**src/rtl/sample_stream_packer.sv**
```systemverilog
// -----------------------------------------------------------------------------
// sample_stream_packer
//
// Serialises each captured sample beat into a variable-length frame of
// DATA_BITS-wide words on a valid/ready stream:
//   word 0 : {zero pad, diff_bitset}
//   word 1 : delta (uncaptured in_valid beats since the previous capture)
//   word 2+: changed samples, lowest channel index first
// A two-entry frame buffer (active + pending) absorbs back-pressure; a beat
// that finds both entries occupied is dropped and flagged on `overflow`.
//
// Ports:
//   clk             clock
//   rst             synchronous reset, active-high
//   in_valid        a sample beat is present (no upstream stall possible)
//   diff_bitset     changed-channel mask, bit j = channel j
//   data_compressed left-packed samples, word 0 = highest changed channel
//   out_data        stream word
//   out_valid       out_data is valid
//   out_ready       downstream accepts the word
//   out_last        final word of a frame
//   overflow        sticky drop flag
//   overflow_clr    clears overflow (a simultaneous drop wins)
// -----------------------------------------------------------------------------
module sample_stream_packer #(
    parameter int CHANNEL   = 8,
    parameter int DATA_BITS = 16
) (
    input  logic                           clk,
    input  logic                           rst,
    input  logic                           in_valid,
    input  logic [CHANNEL-1:0]             diff_bitset,
    input  logic [DATA_BITS*CHANNEL-1:0]   data_compressed,
    output logic [DATA_BITS-1:0]           out_data,
    output logic                           out_valid,
    input  logic                           out_ready,
    output logic                           out_last,
    output logic                           overflow,
    input  logic                           overflow_clr
);

    // Word index and popcount both need to reach CHANNEL+1.
    localparam int CW = $clog2(CHANNEL + 2);
    localparam logic [DATA_BITS-1:0] DELTA_MAX = {DATA_BITS{1'b1}};

    // Number of set bits in a channel mask.
    function automatic logic [CW-1:0] popcount(input logic [CHANNEL-1:0] bits);
        logic [CW-1:0] cnt;
        cnt = {CW{1'b0}};
        for (int i = 0; i < CHANNEL; i++) begin
            cnt = cnt + CW'(bits[i]);
        end
        return cnt;
    endfunction

    // Word `idx` of a frame; samples go out from packed word cnt-1 down to 0.
    function automatic logic [DATA_BITS-1:0] frame_word(
        input logic [CHANNEL-1:0]           bits,
        input logic [DATA_BITS-1:0]         delta,
        input logic [DATA_BITS*CHANNEL-1:0] data,
        input logic [CW-1:0]                cnt,
        input logic [CW-1:0]                idx
    );
        logic [DATA_BITS-1:0] word;
        logic [CW-1:0]        sel;
        word = {DATA_BITS{1'b0}};
        sel  = cnt + CW'(1) - idx;
        if (idx == CW'(0)) begin
            word[CHANNEL-1:0] = bits;
        end else if (idx == CW'(1)) begin
            word = delta;
        end else begin
            word = data[int'(sel)*DATA_BITS +: DATA_BITS];
        end
        return word;
    endfunction

    // Active frame (being emitted)
    logic                           act_vld_q,   act_vld_d;
    logic [CHANNEL-1:0]             act_bits_q,  act_bits_d;
    logic [DATA_BITS-1:0]           act_delta_q, act_delta_d;
    logic [DATA_BITS*CHANNEL-1:0]   act_data_q,  act_data_d;
    logic [CW-1:0]                  act_cnt_q,   act_cnt_d;
    logic [CW-1:0]                  act_idx_q,   act_idx_d;
    // Pending frame
    logic                           pnd_vld_q,   pnd_vld_d;
    logic [CHANNEL-1:0]             pnd_bits_q,  pnd_bits_d;
    logic [DATA_BITS-1:0]           pnd_delta_q, pnd_delta_d;
    logic [DATA_BITS*CHANNEL-1:0]   pnd_data_q,  pnd_data_d;
    logic [CW-1:0]                  pnd_cnt_q,   pnd_cnt_d;
    // Delta counter, sticky flag and registered stream outputs
    logic [DATA_BITS-1:0]           delta_q,     delta_d;
    logic                           ovf_q,       ovf_d;
    logic [DATA_BITS-1:0]           out_data_q,  out_data_d;
    logic                           out_last_q,  out_last_d;

    logic                           capturable_s;
    logic                           drop_s;
    logic                           fire_s;

    // Next-state: retire, promote, then capture/drop, then pre-compute outputs.
    always_comb begin
        act_vld_d   = act_vld_q;
        act_bits_d  = act_bits_q;
        act_delta_d = act_delta_q;
        act_data_d  = act_data_q;
        act_cnt_d   = act_cnt_q;
        act_idx_d   = act_idx_q;
        pnd_vld_d   = pnd_vld_q;
        pnd_bits_d  = pnd_bits_q;
        pnd_delta_d = pnd_delta_q;
        pnd_data_d  = pnd_data_q;
        pnd_cnt_d   = pnd_cnt_q;
        delta_d     = delta_q;
        drop_s      = 1'b0;

        fire_s       = act_vld_q & out_ready;
        // A saturated delta forces an (empty) frame so the counter never wraps.
        capturable_s = in_valid & ((|diff_bitset) | (delta_q == DELTA_MAX));

        // Retire or advance the active frame.
        if (fire_s && out_last_q) begin
            act_vld_d = 1'b0;
        end else if (fire_s) begin
            act_idx_d = act_idx_q + CW'(1);
        end else begin
            act_idx_d = act_idx_q;
        end

        // Promote pending into a freshly emptied active slot.
        if (!act_vld_d && pnd_vld_q) begin
            act_vld_d   = 1'b1;
            act_bits_d  = pnd_bits_q;
            act_delta_d = pnd_delta_q;
            act_data_d  = pnd_data_q;
            act_cnt_d   = pnd_cnt_q;
            act_idx_d   = {CW{1'b0}};
            pnd_vld_d   = 1'b0;
        end else begin
            pnd_vld_d   = pnd_vld_q;
        end

        // Capture the beat, drop it, or just count it.
        if (capturable_s && !act_vld_d) begin
            act_vld_d   = 1'b1;
            act_bits_d  = diff_bitset;
            act_delta_d = delta_q;
            act_data_d  = data_compressed;
            act_cnt_d   = popcount(diff_bitset);
            act_idx_d   = {CW{1'b0}};
            delta_d     = {DATA_BITS{1'b0}};
        end else if (capturable_s && !pnd_vld_d) begin
            pnd_vld_d   = 1'b1;
            pnd_bits_d  = diff_bitset;
            pnd_delta_d = delta_q;
            pnd_data_d  = data_compressed;
            pnd_cnt_d   = popcount(diff_bitset);
            delta_d     = {DATA_BITS{1'b0}};
        end else if (capturable_s) begin
            drop_s  = 1'b1;
            delta_d = (delta_q == DELTA_MAX) ? delta_q : delta_q + DATA_BITS'(1);
        end else if (in_valid) begin
            delta_d = delta_q + DATA_BITS'(1);
        end else begin
            delta_d = delta_q;
        end

        if (drop_s) begin
            ovf_d = 1'b1;
        end else if (overflow_clr) begin
            ovf_d = 1'b0;
        end else begin
            ovf_d = ovf_q;
        end

        if (act_vld_d) begin
            out_data_d = frame_word(act_bits_d, act_delta_d, act_data_d, act_cnt_d, act_idx_d);
            out_last_d = (act_idx_d == act_cnt_d + CW'(1));
        end else begin
            out_data_d = {DATA_BITS{1'b0}};
            out_last_d = 1'b0;
        end
    end

    // State and output registers with synchronous reset.
    always_ff @(posedge clk) begin
        if (rst) begin
            act_vld_q   <= 1'b0;
            act_bits_q  <= {CHANNEL{1'b0}};
            act_delta_q <= {DATA_BITS{1'b0}};
            act_data_q  <= {(DATA_BITS*CHANNEL){1'b0}};
            act_cnt_q   <= {CW{1'b0}};
            act_idx_q   <= {CW{1'b0}};
            pnd_vld_q   <= 1'b0;
            pnd_bits_q  <= {CHANNEL{1'b0}};
            pnd_delta_q <= {DATA_BITS{1'b0}};
            pnd_data_q  <= {(DATA_BITS*CHANNEL){1'b0}};
            pnd_cnt_q   <= {CW{1'b0}};
            delta_q     <= {DATA_BITS{1'b0}};
            ovf_q       <= 1'b0;
            out_data_q  <= {DATA_BITS{1'b0}};
            out_last_q  <= 1'b0;
        end else begin
            act_vld_q   <= act_vld_d;
            act_bits_q  <= act_bits_d;
            act_delta_q <= act_delta_d;
            act_data_q  <= act_data_d;
            act_cnt_q   <= act_cnt_d;
            act_idx_q   <= act_idx_d;
            pnd_vld_q   <= pnd_vld_d;
            pnd_bits_q  <= pnd_bits_d;
            pnd_delta_q <= pnd_delta_d;
            pnd_data_q  <= pnd_data_d;
            pnd_cnt_q   <= pnd_cnt_d;
            delta_q     <= delta_d;
            ovf_q       <= ovf_d;
            out_data_q  <= out_data_d;
            out_last_q  <= out_last_d;
        end
    end

    assign out_valid = act_vld_q;
    assign out_data  = out_data_q;
    assign out_last  = out_last_q;
    assign overflow  = ovf_q;

endmodule

```
**config.mk**
```make
export PLATFORM = ihp-sg13g2
export DESIGN_NAME = sample_stream_packer
export DESIGN_NICKNAME = d
export VERILOG_FILES = /design/src/rtl/sample_stream_packer.sv
export SDC_FILE = /design/constraint.sdc
export NUM_CORES = 1
export LEC_CHECK = 0
export ABC_AREA = 0
export BUFFER_PORTS_ARGS = -buffer_cell sg13g2_buf_2
export CAP_MARGIN = 20
export CORE_MARGIN = 20
export CORE_UTILIZATION = 45
export CTS_BUF_LIST = sg13g2_buf_4
export DETAILED_ROUTE_END_ITERATION = 16
export PLACE_DENSITY = 0.75
export SYNTH_ARGS = -nofsm -noshare
export SYNTH_HDL_FRONTEND = slang
export SYNTH_SLANG_ARGS = --single-unit
```
**constraint.sdc**
```tcl
create_clock -name clk -period 2.5 [get_ports clk]
set_clock_uncertainty 0.2 [all_clocks]
set_input_delay 0.25 -clock clk [delete_from_list [all_inputs] [get_ports clk]]
set_output_delay 0.25 -clock clk [all_outputs]
set_load 0.01 [all_outputs]
```
==> results of run 1 <==
==> worst max path at each step <==
stage                         from      endpoint  slack (ns)
finish              diff_bitset[7]  out_data[13]       -0.02
global route            delta_q[9]   out_data[1]       -0.12
CTS                     delta_q[0]  out_data[13]       0.001
detailed placement        in_valid  out_data[14]       -0.17
global placement    diff_bitset[1]  out_data[13]       -0.15
floorplan           diff_bitset[3]  out_data[13]        0.10
==> registers in the layout, indices dropped and copies added (netlist names), 4 cells and up <==
signal,count
act_bits_q,8
act_cnt_q,4
act_data_q,128
act_delta_q,16
act_idx_q,4
delta_q,16
out_data,16
pnd_bits_q,8
pnd_cnt_q,4
pnd_data_q,128
pnd_delta_q,16
==> kinds of logic (layout without fill, tap and decap cells) <==
group / Yosys count / count (layout)
AO/OA/AOI/OAI: 397 / 397
XOR/XNOR: 35 / 35
buffers and inverters: 239 / 829
flip-flops: 352 / 352
multiplexers: 275 / 275
other: 1 / 352
AND/OR/NAND/NOR: 984 / 984
==> power breakdown <==
| group | internal (mW) | total [mW] | switching [mW] |
|---|---|---|---|
| combinational | 1.83 | 3.45 | 1.62 |
| clock | 1.25 | 2.73 | 1.48 |
| sequential | 8.03 | 8.17 | 0.141 |
==> worst register-to-register path: cells and delay by family (launching register included) <==
| kind | cells | stage delay [ns] |
|---|---|---|
| AO/OA/AOI/OAI | 2 | 0.27 |
| buffers and inverters | 4 | 0.58 |
| flip-flops | 1 | 0.26 |
| multiplexers | 1 | 0.21 |
| AND/OR/NAND/NOR | 6 | 0.87 |
==> cell usage after synthesis, types with 4 or more instances <==
| cell | n | area, um^2 |
|---|---|---|
| buf_16 | 4 | 181.4 |
| o21ai_1 | 61 | 553.4 |
| mux2_1 | 209 | 3792 |
| a221oi_1 | 21 | 304.8 |
| nand2_1 | 445 | 3230 |
| buf_4 | 21 | 304.8 |
| xnor2_1 | 19 | 275.8 |
| nand4_1 | 10 | 108.9 |
| buf_2 | 46 | 417.3 |
| dfrbpq_1 | 352 | 17240 |
| xor2_1 | 16 | 232.2 |
| buf_1 | 140 | 1016 |
| nand2b_1 | 37 | 335.7 |
| mux4_1 | 63 | 2400 |
| and3_1 | 5 | 63.50 |
| inv_1 | 7 | 38.10 |
| a21o_1 | 14 | 177.8 |
| nor4_1 | 7 | 76.20 |
| nor2_1 | 272 | 1974 |
| a21oi_1 | 279 | 2531 |
| a22oi_1 | 20 | 217.0 |
| nand3_1 | 18 | 163.3 |
| and2_1 | 18 | 163.3 |
| or3_1 | 4 | 50.80 |
| nor3_1 | 105 | 952.6 |
| nor2b_1 | 45 | 408.2 |
| buf_8 | 21 | 495.3 |
==> layout make-up <==
type                       count  area [um^2]  share of cell area (%)
clock buffer                  81         1176                   2.490
clock inverter                38        244.9                  0.5188
inverter                       7        38.10                 0.08069
multi-input combinational   1691        18400                   38.96
sequential                   352        17250                   36.53
tie                          352         2555                   5.410
timing repair buffer         703         7559                   16.01
==> per-layer routing <==
layer / up-vias / share of wire [%] / track usage, % / wire length [um]
Metal4: 8 / 5.9 / 0.6857 / 5368
Metal2: 8815 / 51 / 26.46 / 45930
Metal5: - / 0.070 / 0 / 63
Metal3: 679 / 43 / 16.63 / 38880
Metal1: 9642 / - / - / -
==> per-stage QoR <==
step	std cells	area [um^2]	hold slack [ns]	TNS [ns]
after global placement	2944	43160	0.08667	-1.909
after detailed placement	2944	43160	0.09201	-2.016
after global routing	3224	47220	0.05867	-1.407
after floorplan	2634	40620	0.07731	0
after CTS	3212	47000	0.08254	0
final	3224	47220	0.1020	-0.09345
==> what timing repair did <==
action	CTS	global route
pin swaps	6	12
hold buffers	142	0
hold endpoints to repair	281	0
setup endpoints to repair	16	24
setup buffers	7	13
resized for setup	7	22
cloned	0	0
==> flow_summary.yaml, run 1 <==
global_route:
  grt_first_pass_wirelength_um: 136700
  grt_max_degree: 17
  grt-ovfl-total: 0
  grtUsageTotal_pct: 10.69
  grt_pass1_vias: 19400
  antenna_found_initial: 0
setup_path:
  crit_cells: 16
  cp_max_fo: 5
  path_cells: "dlygate4sd3_1 > buf_2 > nor2_1 > nand3_1 > nand3_1 > buf_1 > nand2_2 > buf_1 > nor4_2 > nor4_1 > nor3_1 > nand4_1 > buf_4 > buf_8 > mux4_1 > a21o_1"
  rrSetupSlack_ns: 0
  r2r-start: "out_valid"
  crit_type: "input pin to flip-flop"
  r2r-end: "out_data[13]"
  path_buf_inv: 6
  cp-end-kind: "flip-flop"
  cp_top_family: "simple AND/OR/NAND/NOR gates"
  reg2reg_depth: 13
  worstSetupStartpointType: "input pin"
  cp_data_required_time_ns: 2.66
  cpPeakStageDelay_ns: 0.37
  crit_arrival_ns: 2.69
  crit_path_top_delay_cell: "dlygate4sd3_1"
cts:
  htree_levels: 4
  cts_buffers: 80
  cts.path.max_buffers: 3
  clock_sinks: 352
  clock-root-buffer: "buf_4"
  tritoncts: "done"
  path_clk_slew_ns: 0.05
  clk_latency_ns: 0.49
yosys:
  yosysSeqAreaShare_pct: 45.30
  synthXorXnorAreaFrac_pct: 1.335
  synthesis.instances: 2283
  ys_types: 38
  synth_seq_cells: 352
  synth-compound-area-share_pct: 10.02
  synth_comb_area_leader: "simple AND/OR/NAND/NOR gates"
  syn_area_mm2: 0.03807
  yosys.area_share.simple_pct: 20.46
  syn-mean-instance-area_um2: 16.67
  ys.flop_type: "dfrbpq_1"
  synthMuxAreaShare_pct: 16.42
  yosys_warnings: 1
pwr:
  p_leak_nw: 2544
  cellPowerDensity_mw_per_mm2: 304.0
  worst_ir_drop_vdd_v: 0.01231
  p_total_mw: 14.36
flow_run:
  drv_cap: 0
placement:
  portBuffers: 159
  pre_cts_slack_ns: -0.1721
  dp_hpwl_um: 70220
  gp_congestion: 0.5306
worst_hold_path:
  hold_depth: 2
  min-delay-start: "pnd_delta_q[6]"
  hold_path.class: "flip-flop to flip-flop"
  min_delay_worst_endpoint: "pnd_delta_q[6]"
floorplanning:
  taps: 0
  die_w_um: 330.9
  coreArea_mm2: 0.08343
  row_count: 76
  dieHeight_um: 330.9
  dieArea_mm2: 0.1095
  io_pins: 160
  initial_utilization_pct: 45.63
sta:
  hold_viol: 0
  fin_crit_sh_pct: 101.0
  finalMaxSlewViolations: 0
  worst_slack_ns: -0.02499
  drv_fanout: 1
  fmax_mhz: 396.0
  fin_crit_ns: 2.525
  tightest_slew_ns: 0.4183
  slew_headroom_pct: 83.32
  rsz0062_at_grt: "true"
  finalSetupViolCount: 7
drt:
  wl_per_cell_um: 27.99
  drt-initial-drc-count: 1305
  finalWirelength_um: 90240
  viasPerCell: 5.938
  vias: 19144
  dr.pass1.iters: 5
  drcViolationCount: 0
  drtAntennaViolNets: 0
cells_and_area:
  nFillCells: 4418
  layout-drive-gt1-share_pct: 12.25
  syn2layout_area_growth_pct: 24.04
  finalCoreUtilization_pct: 56.60
  finalNetCount: 3328
  layout_commonest_cell: "nand2_1"
  antenna_cells: 0
  mostFrequentLayoutCells: "nand2_1 (445), tiehi (352), dfrbpq_1 (350), buf_1 (288), a21oi_1 (274)"
status:
  violations: "fanout limit, setup timing"
  status: "finished with violations"
Power figures use the tool's default switching activity.
==> run 2, diff against run 1 <==
--- a/config.mk
+++ b/config.mk
@@ -12,7 +12,7 @@
 export CORE_UTILIZATION = 45
 export CTS_BUF_LIST = sg13g2_buf_4
 export DETAILED_ROUTE_END_ITERATION = 16
-export PLACE_DENSITY = 0.75
+export PLACE_DENSITY = 0.73
 export SYNTH_ARGS = -nofsm -noshare
 export SYNTH_HDL_FRONTEND = slang
 export SYNTH_SLANG_ARGS = --single-unit
==> constraint.sdc (replaced) <==
create_clock -name clk -period 2.43 [get_ports clk]
set_clock_uncertainty 0.2 [all_clocks]
set_input_delay 0.243 -clock clk [delete_from_list [all_inputs] [get_ports clk]]
set_output_delay 0.243 -clock clk [all_outputs]
set_load 0.01 [all_outputs]
==> flow_summary.yaml, run 2 (synthesis gave the netlist of run 1 again) <==
cts:
  htree_levels: 4
  tritoncts: "done"
  cts_buffers: 83
  clock_sinks: 352
  clock-root-buffer: "buf_4"
  clk_latency_ns: 0.48
  cts.path.max_buffers: 3
  path_clk_slew_ns: 0.05
sta:
  finalSetupViolCount: 16
  fin_crit_ns: 2.512
  drv_fanout: 1
  fin_crit_sh_pct: 103.4
  rsz0062_at_grt: "true"
  holdWs_ns: 0.1051
  slew_headroom_pct: 83.74
  fmax_mhz: 398.2
  finalMaxSlewViolations: 0
  tightest_slew_ns: 0.4078
  worst_slack_ns: -0.08151
  hold_viol: 0
floorplanning:
  taps: 0
  initial_utilization_pct: 45.63
  dieArea_mm2: 0.1095
  dieHeight_um: 330.9
  die_w_um: 330.9
  row_count: 76
  coreArea_mm2: 0.08343
  io_pins: 160
global_route:
  grtUsageTotal_pct: 10.75
  grt-ovfl-total: 0
  antenna_found_initial: 0
  grt_pass1_vias: 19500
  grt_first_pass_wirelength_um: 137900
  grt_max_degree: 17
drt:
  finalWirelength_um: 90760
  drtAntennaViolNets: 0
  drt-initial-drc-count: 1234
  vias: 19310
  wl_per_cell_um: 27.92
  drcViolationCount: 0
  dr.pass1.iters: 5
  viasPerCell: 5.940
cells_and_area:
  finalNetCount: 3338
  largestRegisters: "act_data_q: 128 flops, pnd_data_q: 128 flops"
  mostFrequentLayoutCells: "nand2_1 (443), tiehi (352), dfrbpq_1 (350), buf_1 (294), a21oi_1 (272)"
  layout_commonest_cell: "nand2_1"
  antenna_cells: 0
  finalCoreUtilization_pct: 57.19
  layout-drive-gt1-share_pct: 12.95
  syn2layout_area_growth_pct: 25.34
flow_run:
  drv_cap: 0
placement:
  dp_hpwl_um: 70660
  portBuffers: 159
  gp_congestion: 0.5215
setup_path:
  crit_arrival_ns: 2.67
  cp-end-kind: "flip-flop"
  cp_max_fo: 8
  cp_data_required_time_ns: 2.58
  crit_type: "input pin to flip-flop"
  worstSetupStartpointType: "input pin"
  rrSetupSlack_ns: -0.05
status:
  status: "finished with violations"
  violations: "fanout limit, setup timing"
pwr:
  p_leak_nw: 2513
  cellPowerDensity_mw_per_mm2: 316.1
  worst_ir_drop_vdd_v: 0.006093
worst_hold_path:
  hold_path.class: "flip-flop to flip-flop"
==> run 2: changes by cell type in the layout (fill, tap and decap cells not counted), sizes merged <==
| cell | before | now |
|---|---|---|
| dlygate4sd3 | 142 | 140 |
| buf | 642 | 667 |
| inv | 45 | 49 |
==> run 2: path summary, 6_finish.rpt <==
check,from,endpoint,cells after the start
max,diff_bitset[3],out_data[14],16
min,pnd_bits_q[0],pnd_bits_q[0],2
max reg2reg,delta_q[12],out_data[14],15
min reg2reg,pnd_bits_q[0],pnd_bits_q[0],2
==> run 2: timing repair <==
action | in CTS | in global routing
gates resized for setup | 30 | 25
setup buffers | 10 | 10
setup endpoints to repair | 17 | 66
hold buffers | 140 | 0
pin swaps | 8 | 12
hold endpoints to repair | 281 | 0
==> run 2: layout make-up <==
| class | count | area, um^2 |
|---|---|---|
| fill | 4426 | 35710 |
| tie | 352 | 2555 |
| clock buffer | 97 | 1408 |
| inverter | 7 | 38.10 |
| timing repair buffer | 710 | 7762 |
| multi-input combinational | 1691 | 18450 |
| sequential | 352 | 17250 |
| clock inverter | 42 | 250.4 |
==> run 2: report_power, final <==
group	switching, mW	total [mW]	internal, mW
logic	1.67	3.60	1.93
registers	0.141	8.40	8.26
clock network	1.56	3.08	1.52
==> run 2: layer usage <==
metal | routed length (um) | track usage (%)
Metal4 | 4626 | 0.3701
Metal3 | 38560 | 16.47
Metal5 | 10 | 0
Metal2 | 47560 | 27.26
==> run 2: per-stage QoR <==
step | setup WS [ns] | area [um^2] | total power [mW] | setup TNS, ns | instances
5_1_grt | -0.1699 | 47710 | 15.61 | -2.461 | 3251
3_5_place_dp | -0.2054 | 43300 | 11.78 | -4.559 | 2953
3_3_place_gp | -0.1817 | 43300 | 11.70 | -3.321 | 2953
4_1_cts | -0.01237 | 47510 | 15.00 | -0.04120 | 3242
2_1_floorplan | 0.03782 | 40620 | 10.71 | 0 | 2634
6_report | -0.08151 | 47710 | 15.08 | -0.9652 | 3251
==> run 2: worst max-delay path, stage by stage <==
cell	delay, ns
dlygate4sd3_1	0.37
buf_2	0.10
xnor2_1	0.11
xnor2_1	0.17
buf_1	0.12
xnor2_1	0.11
buf_1	0.12
nand4_1	0.15
o21ai_1	0.16
mux2_1	0.18
buf_2	0.10
nor3_2	0.03
a221oi_1	0.19
buf_2	0.14
mux2_2	0.25
a21o_1	0.13
==> run 3, diff against run 2 <==
==> constraint.sdc (replaced) <==
create_clock -name clk -period 2.7 [get_ports clk]
set_clock_uncertainty 0.2 [all_clocks]
set_input_delay 0.27 -clock clk [delete_from_list [all_inputs] [get_ports clk]]
set_output_delay 0.27 -clock clk [all_outputs]
set_load 0.01 [all_outputs]
==> flow_summary.yaml, run 3 (synthesis gave the netlist of run 1 again) <==
cells_and_area:
  final_cells: 3171
  nFillCells: 4493
  finalNetCount: 3265
  layout-drive-gt1-share_pct: 11.45
  syn2layout_area_growth_pct: 22.12
  antenna_cells: 0
  layout_commonest_cell: "nand2_1"
  largestRegisters: "act_data_q: 128 flops, pnd_data_q: 128 flops"
  mostFrequentLayoutCells: "nand2_1 (445), tiehi (352), dfrbpq_1 (350), a21oi_1 (279), nor2_1 (272)"
floorplanning:
  dieArea_mm2: 0.1095
  die_w_um: 330.9
  initial_utilization_pct: 45.63
  taps: 0
  dieHeight_um: 330.9
  io_pins: 160
  row_count: 76
  coreArea_mm2: 0.08343
pwr:
  intPower_mw: 10.34
  worst_ir_drop_vdd_v: 0.01140
  p_comb_share_pct: 22.5
  p_leak_nw: 2564
  p_seq_share_pct: 56.8
  swShare_pct: 22.32
  switchingPower_mw: 2.972
  cellPowerDensity_mw_per_mm2: 286.4
  pwr-share-clk_pct: 20.7
global_route:
  antenna_found_initial: 0
  grtUsageTotal_pct: 10.45
  grt-ovfl-total: 0
  grt_max_degree: 17
  grt_pass1_vias: 18927
  grt_first_pass_wirelength_um: 134200
sta:
  tns_ns: 0
  slew_headroom_pct: 82.59
  tightest_slew_ns: 0.4365
  fmax_mhz: 375.1
  hold_viol: 0
  drv_fanout: 1
  finalMaxSlewViolations: 0
  finalSetupViolCount: 0
  fin_crit_sh_pct: 98.73
  fin_crit_ns: 2.666
worst_hold_path:
  hold_path.class: "flip-flop to flip-flop"
status:
  status: "finished with violations"
  violations: "fanout limit"
cts:
  tritoncts: "done"
  cts_buffers: 82
  cts.path.max_buffers: 3
  clock-root-buffer: "buf_4"
  clk_latency_ns: 0.47
  clock_sinks: 352
  htree_levels: 4
  path_clk_slew_ns: 0.05
drt:
  drt-initial-drc-count: 1129
  finalWirelength_um: 88900
  viasPerCell: 5.932
  vias: 18809
  dr.pass1.iters: 5
  drcViolationCount: 0
  drtAntennaViolNets: 0
  wl_per_cell_um: 28.03
  metal3_length_um: 38780
  drt-metal2-wl_um: 46000
  wl_metal4_um: 4084
placement:
  portBuffers: 159
  place_inst: 2892
  gp_congestion: 0.5289
  dp_hpwl_um: 69640
setup_path:
  crit_arrival_ns: 2.81
  crit_type: "input pin to flip-flop"
  cp-end-kind: "flip-flop"
  cp_max_fo: 8
  worstSetupStartpointType: "input pin"
  cp_data_required_time_ns: 2.85
  rrSetupSlack_ns: 0.14
flow_run:
  drv_cap: 0
==> run 3: changes by cell type in the layout (fill, tap and decap cells not counted), moves of 2 or more <==
cell	delta
inv_1	-13
buf_2	-11
buf_8	-13
buf_16	-7
mux2_1	+8
inv_4	-2
a21oi_1	+7
nand2_1	+2
nand2_2	-2
buf_1	-29
mux2_2	-8
a21oi_2	-7
buf_4	-12
inv_2	+7
==> run 3: critical path, stage by stage <==
cell and delay [ns]:
dlygate4sd3_1 0.35, buf_2 0.12, buf_1 0.15, a21oi_1 0.11
o21ai_1 0.17, nand4_1 0.26, buf_1 0.17, a21oi_2 0.07
and4_1 0.17, a221oi_1 0.05, o21ai_1 0.11, nand4_1 0.22
buf_2 0.16, buf_8 0.11, mux4_1 0.22, a21o_1 0.11
==> run 3: worst paths after layout <==
kind	cells past startpoint	from	endpoint
max	16	diff_bitset[5]	out_data[15]
min	2	pnd_bits_q[7]	pnd_bits_q[7]
max reg2reg	14	delta_q[0]	out_data[15]
min reg2reg	2	pnd_bits_q[7]	pnd_bits_q[7]
==> run 3: power by group through the flow <==
stage	clock, mW	sequential (mW)	combinational (mW)
finish	2.75	7.56	3.00
global route	2.98	7.58	3.21
CTS	2.75	7.56	2.95
detailed placement	0	7.65	2.81
global placement	0	7.64	2.75
floorplan	0	7.60	2.04
==> run 3: layout make-up <==
type,instances,area [um^2],area share [%]
Tie cell,352,2555,5.495
Inverter,7,38.10,0.08196
Clock buffer,97,1408,3.029
Sequential cell,352,17250,37.10
Timing Repair Buffer,638,6653,14.31
Multi-Input combinational cell,1691,18380,39.53
Clock inverter,34,208.7,0.4489
==> run 3: routing by layer <==
| layer | global-route usage, % | share of wire [%] | vias up |
|---|---|---|---|
| Metal1 | - | - | 9527 |
| Metal2 | 26.07 | 52 | 8710 |
| Metal3 | 16.49 | 44 | 563 |
| Metal4 | 0.2026 | 4.6 | 9 |
| Metal5 | 0 | 0.035 | - |
==> run 3: repair_timing <==
item,CTS,global route
gates resized for setup,0,9
hold buffers,139,1
setup endpoints to repair,0,36
endpoints found under the hold margin,277,1
setup buffers,0,8
==> run 3: stage by stage <==
step | worst slack (ns) | hold WS [ns] | area, um^2 | total power, mW | utilization [%]
2_1_floorplan | 0.2808 | 0.07731 | 40620 | 9.640 | -
3_3_place_gp | 0.01620 | 0.08670 | 42480 | 10.39 | 50.92
3_5_place_dp | -0.02471 | 0.09069 | 42480 | 10.46 | 50.92
4_1_cts | 0.07106 | 0.009939 | 46370 | 13.26 | 55.58
5_1_grt | -0.01129 | 0.09059 | 46490 | 13.76 | 55.72
6_report | 0.03439 | 0.1041 | 46490 | 13.31 | 55.72
